File: src/rtl/axi_rd_master.sv
// axi_rd_master: single-outstanding AXI4 read master that turns client requests into INCR bursts.
//   client request : req_valid/req_ready/req_addr/req_len (len = beats-1)
//   client response: rsp_valid/rsp_ready/rsp_data/rsp_last/rsp_err (one registered beat)
//   AXI AR channel : ARID/ARADDR/ARLEN/ARSIZE/ARBURST/ARVALID/ARREADY
//   AXI R channel  : RID/RDATA/RRESP/RLAST/RVALID/RREADY
//   busy           : high whenever a burst is in flight (state != IDLE)
module axi_rd_master #(
  parameter int ID_W      = 4,
  parameter int ADDR_W    = 32,
  parameter int DATA_W    = 32,
  parameter int LEN_W     = 4,
  parameter int MASTER_ID = 0
) (
  input  logic              ACLK,
  input  logic              ARESETn,
  input  logic              req_valid,
  output logic              req_ready,
  input  logic [ADDR_W-1:0] req_addr,
  input  logic [LEN_W-1:0]  req_len,
  output logic              rsp_valid,
  output logic [DATA_W-1:0] rsp_data,
  output logic              rsp_last,
  output logic              rsp_err,
  input  logic              rsp_ready,
  output logic [ID_W-1:0]   ARID,
  output logic [ADDR_W-1:0] ARADDR,
  output logic [LEN_W-1:0]  ARLEN,
  output logic [2:0]        ARSIZE,
  output logic [1:0]        ARBURST,
  output logic              ARVALID,
  input  logic              ARREADY,
  input  logic [ID_W-1:0]   RID,
  input  logic [DATA_W-1:0] RDATA,
  input  logic [1:0]        RRESP,
  input  logic              RLAST,
  input  logic              RVALID,
  output logic              RREADY,
  output logic              busy
);
  typedef enum logic [1:0] {IDLE, ADDR, DATA} state_t;
  state_t state, state_nx;
  logic [ADDR_W-1:0] addr_q;
  logic [LEN_W-1:0]  len_q, beat_cnt;
  logic              hs, last_beat;
  assign last_beat = beat_cnt == len_q;
  assign hs        = RVALID & RREADY;
  assign ARID      = ID_W'(MASTER_ID);
  assign ARADDR    = addr_q;
  assign ARLEN     = len_q;
  assign ARSIZE    = 3'b010;
  assign ARBURST   = 2'b01;
  assign busy      = state != IDLE;
  always_comb begin
    state_nx  = state;
    req_ready = 1'b0;
    ARVALID   = 1'b0;
    RREADY    = 1'b0;
    unique case (state)
      IDLE: begin
        req_ready = 1'b1;
        state_nx  = req_valid ? ADDR : IDLE;
      end
      ADDR: begin
        ARVALID  = 1'b1;
        state_nx = ARREADY ? DATA : ADDR;
      end
      DATA: begin
        // accept a beat only if the output register is empty or being drained this cycle
        RREADY   = ~rsp_valid | rsp_ready;
        state_nx = (RVALID & (~rsp_valid | rsp_ready) & (last_beat | RLAST)) ? IDLE : DATA;
      end
      default: state_nx = IDLE;
    endcase
  end
  always_ff @(posedge ACLK or negedge ARESETn) begin
    if (!ARESETn) begin
      state     <= IDLE;
      addr_q    <= '0;
      len_q     <= '0;
      beat_cnt  <= '0;
      rsp_valid <= 1'b0;
      rsp_data  <= '0;
      rsp_last  <= 1'b0;
      rsp_err   <= 1'b0;
    end else begin
      state <= state_nx;
      if (state == IDLE && req_valid) begin
        addr_q <= req_addr;
        len_q  <= req_len;
      end
      if (state == ADDR && ARREADY) beat_cnt <= '0;
      else if (hs && !last_beat) beat_cnt <= beat_cnt + LEN_W'(1);
      rsp_valid <= hs | (rsp_valid & ~rsp_ready);
      if (hs) begin
        rsp_data <= RDATA;
        rsp_last <= last_beat | RLAST;
        // RLAST must coincide exactly with the expected final beat
        rsp_err  <= (RRESP != 2'b00) | (RID != ID_W'(MASTER_ID)) | (RLAST != last_beat);
      end
    end
  end
endmodule

File: config.mk
export PLATFORM = ihp-sg13g2
export DESIGN_NAME = axi_rd_master
export DESIGN_NICKNAME = d
export VERILOG_FILES = /design/src/rtl/axi_rd_master.sv
export SDC_FILE = /design/constraint.sdc
export NUM_CORES = 1
export LEC_CHECK = 0
export BUFFER_PORTS_ARGS = -buffer_cell sg13g2_buf_2
export CORE_MARGIN = 20
export CORE_UTILIZATION = 51
export CTS_CLUSTER_DIAMETER = 200
export DETAILED_ROUTE_END_ITERATION = 12
export PLACE_DENSITY = 0.87
export SYNTH_ARGS = -nofsm -noshare
export SYNTH_HDL_FRONTEND = slang
export SYNTH_SLANG_ARGS = --single-unit
File: constraint.sdc
create_clock -name ACLK -period 1.9 [get_ports ACLK]
set_input_delay 0.095 -clock ACLK [delete_from_list [all_inputs] [get_ports ACLK]]
set_output_delay 0.095 -clock ACLK [all_outputs]
set_load 0.02 [all_outputs]
File: ihp-sg13g2_excerpts/config.mk
# Some lines of ihp-sg13g2/config.mk
# The design's config.mk overrides what is set with ?=.
export DONT_USE_CELLS += \
sg13g2_lgcp_1 \
sg13g2_sighold \
sg13g2_slgcp_1 \
sg13g2_dfrbp_2
export IO_PLACER_V ?= Metal2
export IO_PLACER_H ?= Metal3
export CORE_MARGIN ?= 17.5
export PLACE_DENSITY ?= 0.65
export MIN_ROUTING_LAYER    ?= Metal2
export MAX_ROUTING_LAYER    ?= Metal5
File: ihp-sg13g2_excerpts/tech.lef
# Some lines of ihp-sg13g2/lef/sg13g2_tech.lef
LAYER Metal1
  TYPE ROUTING ;
  DIRECTION HORIZONTAL ;
  PITCH 0.42 ;
  WIDTH 0.16 ;
END Metal1
LAYER Metal2
  TYPE ROUTING ;
  DIRECTION VERTICAL ;
  PITCH 0.48 ;
  WIDTH 0.20 ;
END Metal2
LAYER Metal3
  TYPE ROUTING ;
  DIRECTION HORIZONTAL ;
  PITCH 0.42 ;
  WIDTH 0.20 ;
END Metal3
LAYER Metal4
  TYPE ROUTING ;
  DIRECTION VERTICAL ;
  PITCH 0.48 ;
  WIDTH 0.20 ;
END Metal4
LAYER Metal5
  TYPE ROUTING ;
  DIRECTION HORIZONTAL ;
  PITCH 0.42 ;
  WIDTH 0.20 ;
END Metal5
# Some lines of ihp-sg13g2/lef/sg13g2_stdcell.lef
SITE CoreSite
  CLASS CORE ;
  SIZE 0.48 BY 3.78 ;
END CoreSite
File: ihp-sg13g2_excerpts/setRC.tcl
# Some lines of ihp-sg13g2/setRC.tcl
# Resistance in kohm and capacitance in pF, per um of wire. Final timing uses extracted values instead.
set_layer_rc -layer Metal2 -resistance 2.53519E-03 -capacitance 1.69121E-04
set_layer_rc -layer Metal3 -resistance 1.54329E-03 -capacitance 1.82832E-04
set_layer_rc -layer Metal4 -resistance 6.31424E-04 -capacitance 1.66454E-04
set_layer_rc -layer Metal5 -resistance 6.84051E-04 -capacitance 8.57431E-05
set_wire_rc -signal -resistance 2.07259E-03 -capacitance 1.73072E-04
set_wire_rc -clock -resistance 2.48603E-03 -capacitance 1.44812E-04
File: ihp-sg13g2_excerpts/cells.lib
/* An excerpt, not the whole library; the values are those that the flow read. It holds, for a
   selection of cell families, the type with the most total area after synthesis of the first run.
   It also covers part of the worst setup path after synthesis of the first run. Delay tables are
   given for some arcs of that path, cut to the rows and columns near its slews and loads. Of an
   arc's conditions, only those that set its delay on the path are kept. Other cells, attributes and
   tables are omitted. */
/* ihp-sg13g2/lib/sg13g2_stdcell_typ_1p20V_25C.lib */
library (sg13g2_stdcell_typ_1p20V_25C) {
  delay_model : table_lookup;
  capacitive_load_unit (1,pf);
  leakage_power_unit : "1pW";
  time_unit : "1ns";
  voltage_unit : "1V";
  input_threshold_pct_fall : 50;
  input_threshold_pct_rise : 50;
  nom_temperature : 25;
  nom_voltage : 1.2;
  output_threshold_pct_fall : 50;
  output_threshold_pct_rise : 50;
  slew_lower_threshold_pct_fall : 20;
  slew_lower_threshold_pct_rise : 20;
  slew_upper_threshold_pct_fall : 80;
  slew_upper_threshold_pct_rise : 80;
  operating_conditions (sg13g2_stdcell_typ_1p20V_25C) {
    process : 1;
    temperature : 25;
    voltage : 1.2;
  }
  lu_table_template (TIMING_DELAY_7x7ds1) {
    variable_1 : input_net_transition;
    variable_2 : total_output_net_capacitance;
  }
  cell (sg13g2_buf_16) {
    area : 45.36;
    cell_leakage_power : 1385.39;
    pin (X) {
      direction : "output";
      function : "A";
      max_capacitance : 4.8;
    }
    pin (A) {
      direction : "input";
      capacitance : 0.0170499;
      rise_capacitance : 0.0173358;
      fall_capacitance : 0.016764;
    }
  }
  cell (sg13g2_buf_8) {
    area : 23.5872;
    pin (X) {
      direction : "output";
      function : "A";
      max_capacitance : 2.4;
      timing () {
        related_pin : "A";
        timing_sense : positive_unate;
        timing_type : combinational;
        cell_rise (TIMING_DELAY_7x7ds1) {
          index_1 ("0.0186, 0.0966, 0.174");
          index_2 ("0.001, 0.1872");
          values ( \
            "0.0558704, 0.128711", \
            "0.0936785, 0.167695", \
            "0.118276, 0.194256" \
          );
        }
      }
    }
    pin (A) {
      direction : "input";
      capacitance : 0.00856578;
      rise_capacitance : 0.00870885;
      fall_capacitance : 0.00842272;
    }
  }
  cell (sg13g2_dfrbpq_1) {
    area : 48.9888;
    cell_leakage_power : 510.516;
    pin (Q) {
      direction : "output";
      function : "IQ";
      max_capacitance : 0.3;
      timing () {
        related_pin : "CLK";
        timing_sense : non_unate;
        timing_type : rising_edge;
        cell_rise (TIMING_DELAY_7x7ds1) {
          index_1 ("0.0186, 0.0966, 0.174");
          index_2 ("0.001, 0.0234");
          values ( \
            "0.156312, 0.221556", \
            "0.193883, 0.259702", \
            "0.219552, 0.28525" \
          );
        }
      }
    }
    pin (CLK) {
      direction : "input";
      capacitance : 0.00276968;
      rise_capacitance : 0.00296935;
      fall_capacitance : 0.00253673;
    }
    pin (D) {
      direction : "input";
      capacitance : 0.00141962;
      rise_capacitance : 0.00140953;
      fall_capacitance : 0.00142972;
    }
    pin (RESET_B) {
      direction : "input";
      capacitance : 0.00508666;
      rise_capacitance : 0.00509659;
      fall_capacitance : 0.00507838;
    }
    ff (IQ,IQN) {
      clear : "RESET_B'";
      clocked_on : "CLK";
      next_state : "D";
    }
  }
  cell (sg13g2_inv_2) {
    area : 7.2576;
    pin (Y) {
      direction : "output";
      function : "!(A)";
      max_capacitance : 0.6;
      timing () {
        related_pin : "A";
        timing_sense : negative_unate;
        timing_type : combinational;
        cell_fall (TIMING_DELAY_7x7ds1) {
          index_1 ("0.0186, 0.0966, 0.174, 0.3294");
          index_2 ("0.001, 0.0468");
          values ( \
            "0.0173028, 0.0716669", \
            "0.0342181, 0.117249", \
            "0.0429622, 0.15119", \
            "0.0539328, 0.201876" \
          );
        }
      }
    }
    pin (A) {
      direction : "input";
      capacitance : 0.00567488;
      rise_capacitance : 0.0057764;
      fall_capacitance : 0.00557335;
    }
  }
  cell (sg13g2_mux2_1) {
    area : 18.144;
    cell_leakage_power : 246.339;
    pin (X) {
      direction : "output";
      function : "(!S*A0)+(S*A1)";
      max_capacitance : 0.3;
      timing () {
        related_pin : "S";
        timing_sense : negative_unate;
        timing_type : combinational;
        when : "(A0 * !A1)";
        cell_fall (TIMING_DELAY_7x7ds1) {
          index_1 ("0.0186, 0.0966");
          index_2 ("0.001, 0.0234");
          values ( \
            "0.138607, 0.204684", \
            "0.171992, 0.237997" \
          );
        }
      }
    }
    pin (A0) {
      direction : "input";
      capacitance : 0.00278055;
      rise_capacitance : 0.00282301;
      fall_capacitance : 0.00273808;
    }
    pin (A1) {
      direction : "input";
      capacitance : 0.00288461;
      rise_capacitance : 0.0029269;
      fall_capacitance : 0.00284232;
    }
    pin (S) {
      direction : "input";
      capacitance : 0.00505031;
      rise_capacitance : 0.00509659;
      fall_capacitance : 0.00500403;
    }
  }
  cell (sg13g2_xnor2_1) {
    area : 14.5152;
    cell_leakage_power : 194.767;
    pin (Y) {
      direction : "output";
      function : "!(A^B)";
      max_capacitance : 0.3;
    }
    pin (A) {
      direction : "input";
      capacitance : 0.00562179;
      rise_capacitance : 0.00565498;
      fall_capacitance : 0.0055886;
    }
    pin (B) {
      direction : "input";
      capacitance : 0.00508831;
      rise_capacitance : 0.00510961;
      fall_capacitance : 0.00506701;
    }
  }
}
Word-level counts from Yosys, hierarchy flattened
Cells that the tools add are included.
- bits of input ports: 81
- output and inout bits: 84
- word-level logic and storage cells: 42
- flip-flop bits (word level): 77
- bitwise operators: 11
- equality and inequality tests: 4
- add/sub/neg operators: 1
- reduce and logical (&&, ||, !) cells: 9
- muxes and demuxes: 9
- operators with widths (cell ; count):
    4-bit 2-to-1 mux ; 2
    2-bit one-hot mux with 3 select lines ; 1
    2-bit nonzero test ; 3
    1-bit OR ; 5
    4-bit by 1-bit adder with 4-bit output (second input constant) ; 1
    1-bit AND ; 4
    4-bit == test ; 1
    1-bit 2-to-1 mux ; 4
    2-bit 2-to-1 mux ; 2
    4-bit nonzero test ; 1
    1-bit logical AND ; 3
    2-bit by 1-bit == test with 1-bit output (second input constant) ; 1
    2-bit == test (second input constant) ; 1
    2-bit zero test ; 1
    1-bit NOT ; 2
    1-bit zero test ; 1
    1-bit != test ; 1

Logic depth before layout (Yosys ltp)
Gate-level depths: netlist of the first run.
- word-level depth: 7
- gate-level depth with buffers: 6
- gate-level depth less buffers: 4

Worst setup path before layout of the first run
No wires, ideal clock.
- path type: register to register
- from: reg state[0]
- to: reg addr_q[10], in the netlist ARADDR[10]
- library setup time: 0.122 ns
- cell stages (with the launch flop): 7
- slack: 0.921 ns
- period minus slack after synthesis: 0.979 ns
- path buffers: 2
- arrival: 0.857 ns
- required time: 1.778 ns
- path through: dfrbpq_1 -> or2_1 -> inv_2 -> nand2_1 -> buf_4 -> buf_8 -> mux2_1
- word-level cells in the longest chain between the ends: 2
- ends and longest elaborated chain (element ; RTL line ; source):
    start, declared ; 41 ; state_t state, state_nx;
    start signal, assigned ; 86 ; state <= state_nx;
    2-bit zero test ; 87 ; if (state == IDLE && req_valid) begin
    1-bit logical AND ; 87 ;
    end signal, assigned ; 88 ; addr_q <= req_addr;
    end, declared ; 42 ; logic [ADDR_W-1:0] addr_q;
No other way between the ends.
A chain may end at the register's enable or synchronous reset.

Final worst setup path of the first run
- from: reg state[0]
- to: reg addr_q[11], in the netlist ARADDR[11]
The elaborated chain is that of the path after synthesis.

Cells and area after synthesis of the first run, for the excerpt's cell types
- instances and area (cell ; count ; area (µm²)):
    dfrbpq_1 ; 77 ; 3772.1
    mux2_1 ; 70 ; 1270.1
    buf_16 ; 3 ; 136.1
    buf_8 ; 3 ; 70.8
    xnor2_1 ; 4 ; 58.1
    inv_2 ; 1 ; 7.3
    types not in the excerpt (23) ; 60 ; 549.8
    total ; 218 ; 5864.1

Slew, load and delay along the worst setup path after synthesis of the first run
No wires, ideal clock.
- path type: register to register
- clock arrival at the launching flip-flop: 0.0000 ns
- arc by arc (cell ; pins ; edges ; slew at the input (ns) ; fanout ; load (pF) ; cell delay (ns) ; output arrival (ns)):
    dfrbpq_1 ; CLK -> Q ; rise -> rise ; 0.0000 ; 5 ; 0.0159 ; 0.1908 ; 0.1908
    or2_1 ; A -> X ; rise -> rise ; 0.0745 ; 2 ; 0.0258 ; 0.1560 ; 0.3467
    inv_2 ; A -> Y ; rise -> fall ; 0.1130 ; 2 ; 0.0229 ; 0.0782 ; 0.4250
    nand2_1 ; B -> Y ; fall -> rise ; 0.0565 ; 1 ; 0.0039 ; 0.0482 ; 0.4732
    buf_4 ; A -> X ; rise -> rise ; 0.0366 ; 10 ; 0.0618 ; 0.1303 ; 0.6035
    buf_8 ; A -> X ; rise -> rise ; 0.0772 ; 10 ; 0.0510 ; 0.1040 ; 0.7075
    mux2_1 ; S -> X ; rise -> fall ; 0.0408 ; 1 ; 0.0014 ; 0.1494 ; 0.8569
- arrival: 0.8569 ns
- required time: 1.7779 ns
- slack: 0.9210 ns

==> flow_summary.toml, run 1 <==
[clock_network]
cts_sinks = 77
cts_root_buf = "buf_4"
cts_tree = "built"
cts_max_level = 4
cts_max_path_buffers = 2
cts.clk_slew.worst_paths_ns = 0.03
cts_inserted_buffers = 17
clk_latency_ns = 0.33

[sta]
rsz0062_at_grt = "false"
tightest_slew_ns = 0.302
fin_crit_ns = 1.23
drv_fanout = 1
hold_viol_final = 0
post-route-period-util_pct = 64.6
finalSetupViolCount = 0
drv_slew = 0
slew_headroom_pct = 88.0
tns_ns = 0
fmax_ghz = 0.814
finClkSkew_ns = 0.00303

[logic_synthesis]
yosys_warnings = 1
synth_area_per_cell_um2 = 26.9
synth_common_cells = "dfrbpq_1, mux2_1, buf_1"
netlist_area_mm2 = 0.00586
synth-xor-area-share_pct = 0.990
synth_comb_area_leader = "multiplexers"
synthCells = 218
synth_seq_cells = 77
synth-seq-area-share_pct = 64.3
ys_types = 29
yosys.area_share.simple_pct = 5.94
synthTopCellsByArea = "dfrbpq_1, mux2_1, buf_16, buf_8, buf_1"
synth_top_area_cell = "dfrbpq_1"
synth_mux_area_share_pct = 21.7
synth_top_area_share_pct = 64.3
synth_top_flop_cell = "dfrbpq_1"
synth_compound_area_share_pct = 1.30
yosysMostFrequentCell = "dfrbpq_1"

[global_routing]
overflow = 0
grtUsageTotal_pct = 9.08
grt_max_degree = 17
grt_antenna_before_repair = 0
grt_pass1_vias = 2750
grt_pass1_wl_um = 21000

[cells_and_area]
diodes = 0
seq_area_mm2 = 0.00377
multi_input_area_mm2 = 0.00175
nets = 557
area_growth_pct = 49.2
final_core_utilization_pct = 80.1
nFillCells = 371
drive_gt1_share_pct = 37.1
stdcell_area_mm2 = 0.00875

[power_and_ir_drop]
power_switching_w = 0.00176
vdd_drop_max_mv = 16.9
power_leakage_nw = 230
clock_power_share_pct = 15.4
switching_share_pct = 26.1
comb_power_share_pct = 31.9
seqPwrFrac_pct = 52.7
powerDensity_mw_per_mm2 = 772
internal_power_w = 0.00500

[routing]
ant_nets = 0
drcViolationCount = 0
drt_wl_total_um = 14300
drt_iter0_markers = 124
via_per_inst = 5.25
vias = 2504
avgRoutedWirePerCell_um = 30.0
first_pass_iters = 4

[worst_hold_path]
min_from = "rsp_ready"
whs_path_depth = 3
hp-class = "in2reg"
min_to = "rsp_valid$_DFF_PN0_"

[critical_path]
rr_startpoint = "state[0]$_DFF_PN0_"
worstPathMaxFanout = 8
regToRegEndpoint = "ARADDR[11]$_DFFE_PN0P_"
critical_path_class = "reg2reg"
crit_arrival_ns = 1.44
crit_path_end_kind = "register"
rr_worst_depth = 6
rrSetupSlack_ns = 0.67
required_ns = 2.11
worst_setup_path_start_kind = "register"

[die]
die_x_um = 147
start_util_pct = 53.7
die_h_um = 147
die_area_mm2 = 0.0217
ios = 165
placementRows = 27
core_mm2 = 0.0109
tap_cells = 0

[status]
status = "finished with violations"
violations = "fanout limit"

[place]
portBuffers = 155
placed_area_mm2 = 0.00720
dp_hpwl_um = 10600
place.gp.congestion = 0.585

[run]
cap_violations = 0
==> through the flow <==
stage                     total power, W  instances  worst slack (ns)  hold WS, ns
final                            0.00676        477             0.672       0.0272
after detailed placement         0.00564        387             0.666        0.288
after floorplan                  0.00483        225             0.921        0.192
after CTS                        0.00677        476             0.653      0.00343
after global placement           0.00558        387             0.737        0.287
after global routing             0.00704        477             0.564      0.00124
==> flip-flops by register name, summed over array words and instances, names as in the netlist <==
signal     flops
rsp_data      32
rsp_valid      1
ARADDR        32
ARLEN          4
state          2
rsp_err        1
rsp_last       1
beat_cnt       4
==> cells by family after synthesis <==
kind of cell / after synthesis
multiplexers: 70
buffers and inverters: 21
other: 2
XOR/XNOR: 4
AND/OR/NAND/NOR: 36
flip-flops: 77
AO/OA/AOI/OAI: 8
==> cell usage in the layout (no fill, tap or decap) <==
cell             n
nand4_1          3
tielo            7
nor2b_1          2
buf_1           22
nor2b_2          1
nand3b_1         1
nor4_1           1
tiehi            2
and4_1           2
mux2_1          70
nand2b_2         1
and3_1           1
nor3_1           5
nor2_1           3
buf_4            1
or2_1            1
a21oi_1          3
buf_8           16
inv_2            1
nand2_1          4
nand2b_1         3
dfrbpq_1        77
a21o_1           1
nand3_1          3
inv_1            6
xnor2_1          4
buf_2          157
o21ai_1          4
and2_1           5
dlygate4sd3_1   70
==> worst max-delay path by stage <==
stage	cells after the start	end	slack, ns	from
2_1_floorplan	6	ARADDR[10]$_DFFE_PN0P_	0.92	state[0]$_DFF_PN0_
3_3_place_gp	6	ARADDR[8]$_DFFE_PN0P_	0.74	state[0]$_DFF_PN0_
3_5_place_dp	4	rsp_data[20]$_DFFE_PN0P_	0.67	state[1]$_DFF_PN0_
4_1_cts	6	ARADDR[3]$_DFFE_PN0P_	0.65	state[0]$_DFF_PN0_
5_1_grt	6	ARADDR[11]$_DFFE_PN0P_	0.56	state[0]$_DFF_PN0_
6_report	6	ARADDR[11]$_DFFE_PN0P_	0.67	state[0]$_DFF_PN0_
==> area by class of cell <==
class	instances	share of cell area [%]
Timing Repair Buffer	249	31.2
Multi-Input combinational cell	118	20.0
Clock inverter	3	0.187
Clock buffer	17	4.48
Sequential cell	77	43.1
Tie cell	9	0.747
Inverter	4	0.270
==> critical path, cell delays in order, from the launching register on <==
cell	delay [ns]
dfrbpq_1	0.22
or2_1	0.13
inv_2	0.04
nand2_1	0.12
buf_2	0.17
buf_1	0.23
mux2_1	0.21
==> what timing repair did <==
action	CTS	global route
setup buffers	0	0
resized for setup	0	0
hold buffers	69	1
hold endpoints to repair	69	1
setup endpoints to repair	0	0
==> routing by layer <==
layer	wire, um	global-route usage, %	share of wire [%]
Metal2	8570	24.8	60
Metal4	155	0.0856	1.1
Metal5	0	0	0
Metal3	5580	12.9	39
==> power groups by stage <==
| stage | combinational, W | sequential [W] | clock [W] |
|---|---|---|---|
| floorplan | 0.000900 | 0.00393 | 0 |
| global placement | 0.00203 | 0.00355 | 0 |
| detailed placement | 0.00207 | 0.00357 | 0 |
| CTS | 0.00216 | 0.00356 | 0.00105 |
| global route | 0.00230 | 0.00362 | 0.00112 |
| finish | 0.00216 | 0.00356 | 0.00104 |
(Power assumes the default switching activity.)
==> run 2, diff against run 1 <==
--- a/config.mk
+++ b/config.mk
@@ -5,12 +5,13 @@
 export SDC_FILE = /design/constraint.sdc
 export NUM_CORES = 1
 export LEC_CHECK = 0
+export ABC_AREA = 1
 export BUFFER_PORTS_ARGS = -buffer_cell sg13g2_buf_2
 export CORE_MARGIN = 20
-export CORE_UTILIZATION = 51
+export CORE_UTILIZATION = 48
 export CTS_CLUSTER_DIAMETER = 200
 export DETAILED_ROUTE_END_ITERATION = 12
-export PLACE_DENSITY = 0.87
+export PLACE_DENSITY = 0.82
 export SYNTH_ARGS = -nofsm -noshare
 export SYNTH_HDL_FRONTEND = slang
 export SYNTH_SLANG_ARGS = --single-unit
==> constraint.sdc (replaced) <==
create_clock -name ACLK -period 1.2 [get_ports ACLK]
set_input_delay 0.06 -clock ACLK [delete_from_list [all_inputs] [get_ports ACLK]]
set_output_delay 0.06 -clock ACLK [all_outputs]
set_load 0.02 [all_outputs]
==> run 2 against run 1 <==
Compared with the run above: the flow still finishes with violations (fanout limit); final cell count grew 3.6%; clock-buffer cell count unchanged; clock power increased by 61%; sequential power is 60% higher; via count grew 5.9%; global-route usage about the same; final area is 1.8% higher; critical endpoint unchanged.
==> flow_summary.toml, run 2 <==
[status]
status = "finished with violations"
violations = "fanout limit"

[cells_and_area]
diodes = 0
nFillCells = 410
mostFrequentLayoutCells = "buf_2, dfrbpq_1, dlygate4sd3_1"
instances_no_fill = 494
area_growth_pct = 52.2
stdcell_area_mm2 = 0.00891
drive_gt1_share_pct = 38.5
final_common_cell = "buf_2"
nets = 574

[sta]
fin_crit_ns = 1.03
finalSetupViolCount = 0
tns_ns = 0
slew_headroom_pct = 90.8
drv_slew = 0
hold_viol_final = 0
tightest_slew_ns = 0.231
fmax_ghz = 0.970
post-route-period-util_pct = 85.9
rsz0062_at_grt = "false"
finClkSkew_ns = 0.00562
drv_fanout = 1

[worst_hold_path]
hp-class = "in2reg"
min_from = "RID[3]"

[critical_path]
crit_arrival_ns = 1.24
critPathTopFamily = "buffers and inverters"
path_cells = "nor2_2 -> nand2_1 -> buf_4 -> buf_1 -> mux2_1"
required_ns = 1.41
crit_start = "state[1]$_DFF_PN0_"
slowest_stage = "dfrbpq_1"
worst_setup_path_start_kind = "register"
path_buf_inv = 2
rr_startpoint = "state[1]$_DFF_PN0_"
critical_path_class = "reg2reg"
cp_slowest_stage_delay_ns = 0.22
crit_path_end_kind = "register"
worstPathMaxFanout = 8

[logic_synthesis]
synth_top_area_cell = "dfrbpq_1"
synth-seq-area-share_pct = 64.5
netlist_area_mm2 = 0.00585
synth_top_area_share_pct = 64.5
synth_top_flop_cell = "dfrbpq_1"
synthCells = 231
yosys_warnings = 1
yosysMostFrequentCell = "dfrbpq_1"
synthTopCellsByArea = "dfrbpq_1, mux2_1, nand2_1, xnor2_1, buf_8"
synth_common_cells = "dfrbpq_1, mux2_1, nand2_1"
synth_seq_cells = 77
ys_types = 25
synth_area_per_cell_um2 = 25.3

[place]
place.gp.congestion = 0.567
placed_cells = 401
placed_area_mm2 = 0.00731
portBuffers = 155
dp_hpwl_um = 10500

[global_routing]
overflow = 0
grt_antenna_before_repair = 0
grt_max_degree = 17
grtUsageTotal_pct = 9.12
grt_pass1_wl_um = 21900
grt_pass1_vias = 2869

[clock_network]
cts_resized = 0
cts_sinks = 77
clk_latency_ns = 0.33
cts.clk_slew.worst_paths_ns = 0.03
cts_max_path_buffers = 2
cts_inserted_buffers = 17
cts_root_buf = "buf_4"
cts_setup_buffers = 0
cts_max_level = 4
cts_tree = "built"

[die]
start_util_pct = 50.3
die_x_um = 150
placementRows = 28
core_mm2 = 0.0116
tap_cells = 0
die_h_um = 150
die_area_mm2 = 0.0226
ios = 165

[routing]
vias = 2652
first_pass_iters = 4
drcViolationCount = 0
avgRoutedWirePerCell_um = 31.0
drt_iter0_markers = 139
via_per_inst = 5.37
ant_nets = 0
drt_wl_total_um = 15300

[run]
cap_violations = 0

[power_and_ir_drop]
powerDensity_mw_per_mm2 = 1230
vdd_drop_max_mv = 13.9
power_leakage_nw = 270
-- run 2: path summary, 6_finish.rpt --
check	to	slack, ns	cells past startpoint
max reg2reg	ARADDR[11]$_DFFE_PN0P_	0.17	5
min reg2reg	ARADDR[27]$_DFFE_PN0P_	0.32	1
min in group asynchronous	rsp_data[15]$_DFFE_PN0P_	0.32	2
max	ARADDR[11]$_DFFE_PN0P_	0.17	5
min	rsp_err$_DFFE_PN0P_	0.03	5
max in group asynchronous	rsp_data[29]$_DFFE_PN0P_	0.39	4
-- run 2: where the power goes --
| part | internal (W) | switching (W) |
|---|---|---|
| clock network | 0.00101 | 0.000660 |
| registers | 0.00518 | 0.000525 |
| logic | 0.00180 | 0.00177 |
-- run 2: per-layer routing --
layer / GRT usage [%] / up-vias / wire, um
Metal5: 0 / - / 21
Metal4: 0.0621 / 2 / 174
Metal3: 14.2 / 32 / 6900
Metal2: 23.3 / 1266 / 8230
Metal1: - / 1352 / -
-- run 2: cells by family (layout without fill, tap and decap cells) --
kind of cell | after synthesis | count (layout) | synth area share [%]
DFF | 77 | 77 | 64.5
buffers and inverters | 28 | 284 | 4.65
muxes | 69 | 69 | 21.5
other | 2 | 9 | 0.248
xor gates and xnor gates | 9 | 9 | 2.23
and+or+nand+nor | 40 | 40 | 5.86
AOI/OAI and AO/OA | 6 | 6 | 1.09
-- run 2: repair_timing --
action                                  4_1_cts  5_1_grt
endpoints found under the setup margin        0        0
hold buffers                                 73        0
hold endpoints to repair                     72        0
-- run 2: metrics by stage --
step / total power, W / utilization, % / hold slack, ns / setup WS [ns]
floorplan: 0.00768 / - / 0.141 / 0.294
detailed placement: 0.00907 / 62.8 / 0.230 / 0.175
finish: 0.0110 / 76.6 / 0.0331 / 0.169
CTS: 0.0109 / 76.6 / 0.00368 / 0.166
global placement: 0.00898 / 62.8 / 0.226 / 0.217
global route: 0.0114 / 76.6 / 0.0173 / 0.103
-- run 2: cell type report --
cell class / instances / area, um2 / area share (%)
repair buffers: 252 / 2790 / 31.3
clock buffers: 17 / 392 / 4.40
inverters: 12 / 78.0 / 0.876
clock inverters: 3 / 16.3 / 0.183
flip-flops and latches: 77 / 3770 / 42.4
tie cells: 9 / 65.3 / 0.733
multi-input cells: 124 / 1790 / 20.1
-- run 2: tightest hold or removal path, cell delays in order --
cell and delay (ns):
buf_2 0.05, nor2_1 0.04, nand2_1 0.05, nor2_1 0.04
a21oi_1 0.07
==> run 3, diff against run 2 <==
==> constraint.sdc (replaced) <==
create_clock -name ACLK -period 1.04 [get_ports ACLK]
set_input_delay 0.208 -clock ACLK [delete_from_list [all_inputs] [get_ports ACLK]]
set_output_delay 0.208 -clock ACLK [all_outputs]
set_load 0.02 [all_outputs]
==> run 3 against run 2 <==
Compared with the run above: the flow finishes with violations (fanout limit, setup timing); worst hold slack better by 0.021 ns; core utilization is 8.7 points lower; sequential share of layout area is 5.5 points higher; critical path depth is 2 higher; power is 14% higher; wire length is 15% lower; largest cell class unchanged; die area stayed put; register-to-register slack worse by 0.20 ns; clock-buffer cell count stayed put; clock power is 15% higher; maximum frequency is 4.0% lower; critical endpoint is now rsp_data[26]$_DFFE_PN0P_.
==> flow_summary.toml, run 3 (synthesis gave the netlist of run 2 again) <==
[sta]
finalSetupViolCount = 15
finClkSkew_ns = 0.00285
tightest_slew_ns = 0.226
drv_fanout = 1
setup_slack_ns = -0.0334
drv_slew = 0
hold_viol_final = 0
fin_crit_ns = 1.07
rsz0062_at_grt = "true"
post-route-period-util_pct = 103
slew_headroom_pct = 91.0
fmax_ghz = 0.932

[clock_network]
cts_tree = "built"
ctsHoldBuffers = 0
cts_root_buf = "buf_4"
cts_sinks = 77
clk_latency_ns = 0.33
cts_max_path_buffers = 2
cts.clk_slew.worst_paths_ns = 0.03
cts_inserted_buffers = 17
cts_max_level = 4

[global_routing]
grtUsageTotal_pct = 7.73
grt_pass1_wl_um = 18500
grt_max_degree = 17
overflow = 0
grt_antenna_before_repair = 0
grt_pass1_vias = 2529

[cells_and_area]
diodes = 0
final_common_cell = "buf_2"
drive_gt1_share_pct = 48.7
nets = 507
mostFrequentLayoutCells = "buf_2, dfrbpq_1, mux2_1"
area_growth_pct = 34.9
final_core_utilization_pct = 67.8

[die]
core_mm2 = 0.0116
die_x_um = 150
die_h_um = 150
tap_cells = 0
placementRows = 28
start_util_pct = 50.3
ios = 165
die_area_mm2 = 0.0226

[routing]
vias = 2254
via_per_inst = 5.28
avgRoutedWirePerCell_um = 30.5
drcViolationCount = 0
drt_wl_total_um = 13000
first_pass_iters = 4
drt_iter0_markers = 138
ant_nets = 0

[place]
pre_cts_slack_ns = 0.0374
portBuffers = 155
dp_hpwl_um = 10800
place.gp.congestion = 0.579

[critical_path]
critPathTopFamily = "buffers and inverters"
critical_path_class = "reg2reg"
worstPathMaxFanout = 8
crit_path_end_kind = "register"
worst_setup_path_start_kind = "register"
path_cells = "inv_4 -> nor2_2 -> buf_1 -> nand2_2 -> buf_4 -> buf_8 -> mux2_1"
slowest_stage = "dfrbpq_2"
cp_slowest_stage_delay_ns = 0.20
path_buf_inv = 4
required_ns = 1.25
crit_arrival_ns = 1.29

[power_and_ir_drop]
power_leakage_nw = 301
powerDensity_mw_per_mm2 = 1580
vdd_drop_max_mv = 14.4

[worst_hold_path]
hp-class = "in2reg"

[status]
status = "finished with violations"
violations = "fanout limit, setup timing"

[run]
cap_violations = 0
-- run 3: layout make-up --
class	count	area (um2)
Inverter	12	79.8
Clock inverter	3	16.3
Fill cell	520	3740
Clock buffer	17	392
Tie cell	9	65.3
Multi-Input combinational cell	124	1810
Sequential cell	77	3780
Timing Repair Buffer	185	1760
-- run 3: what timing repair did --
item	in CTS	in global routing
setup buffers	1	1
pin swaps	1	3
setup endpoints to repair	2	36
gates resized for setup	2	8
-- run 3: final timing paths --
path	start	end	slack, ns	depth (start not counted)
hold reg to reg	rsp_err$_DFFE_PN0P_	rsp_err$_DFFE_PN0P_	0.31	2
min in group asynchronous	ARESETn	rsp_data[21]$_DFFE_PN0P_	0.14	1
max in group asynchronous	ARESETn	rsp_data[15]$_DFFE_PN0P_	0.60	2
setup reg to reg	state[1]$_DFF_PN0_	rsp_data[26]$_DFFE_PN0P_	-0.03	7
hold / removal	ARREADY	state[0]$_DFF_PN0_	0.05	2
setup / recovery	state[1]$_DFF_PN0_	rsp_data[26]$_DFFE_PN0P_	-0.03	7
-- run 3: stage by stage --
step | hold slack (ns) | power [W] | TNS, ns | instances | instance area, um2
final | 0.0541 | 0.0125 | -0.276 | 427 | 7890
after global routing | 0.0370 | 0.0130 | -0.883 | 427 | 7890
after CTS | 0.0426 | 0.0125 | -0.0476 | 426 | 7840
after detailed placement | 0.306 | 0.0106 | 0 | 405 | 7420
after global placement | 0.297 | 0.0104 | 0 | 405 | 7420
after floorplan | 0.289 | 0.00886 | 0 | 238 | 5900
-- run 3: power breakdown --
group	total [W]	internal [W]	switching, W
Sequential	0.00654	0.00599	0.000555
Combinational	0.00404	0.00204	0.00199
Clock	0.00192	0.00117	0.000753
-- run 3: routing by layer --
layer	vias to the layer above	share of wire, %	wire, um	GRT usage, %
Metal1	1215	-	-	-
Metal2	1029	50	6570	17.8
Metal3	10	49	6410	13.5
Metal4	0	0.37	48	0
Metal5	-	0	0	0
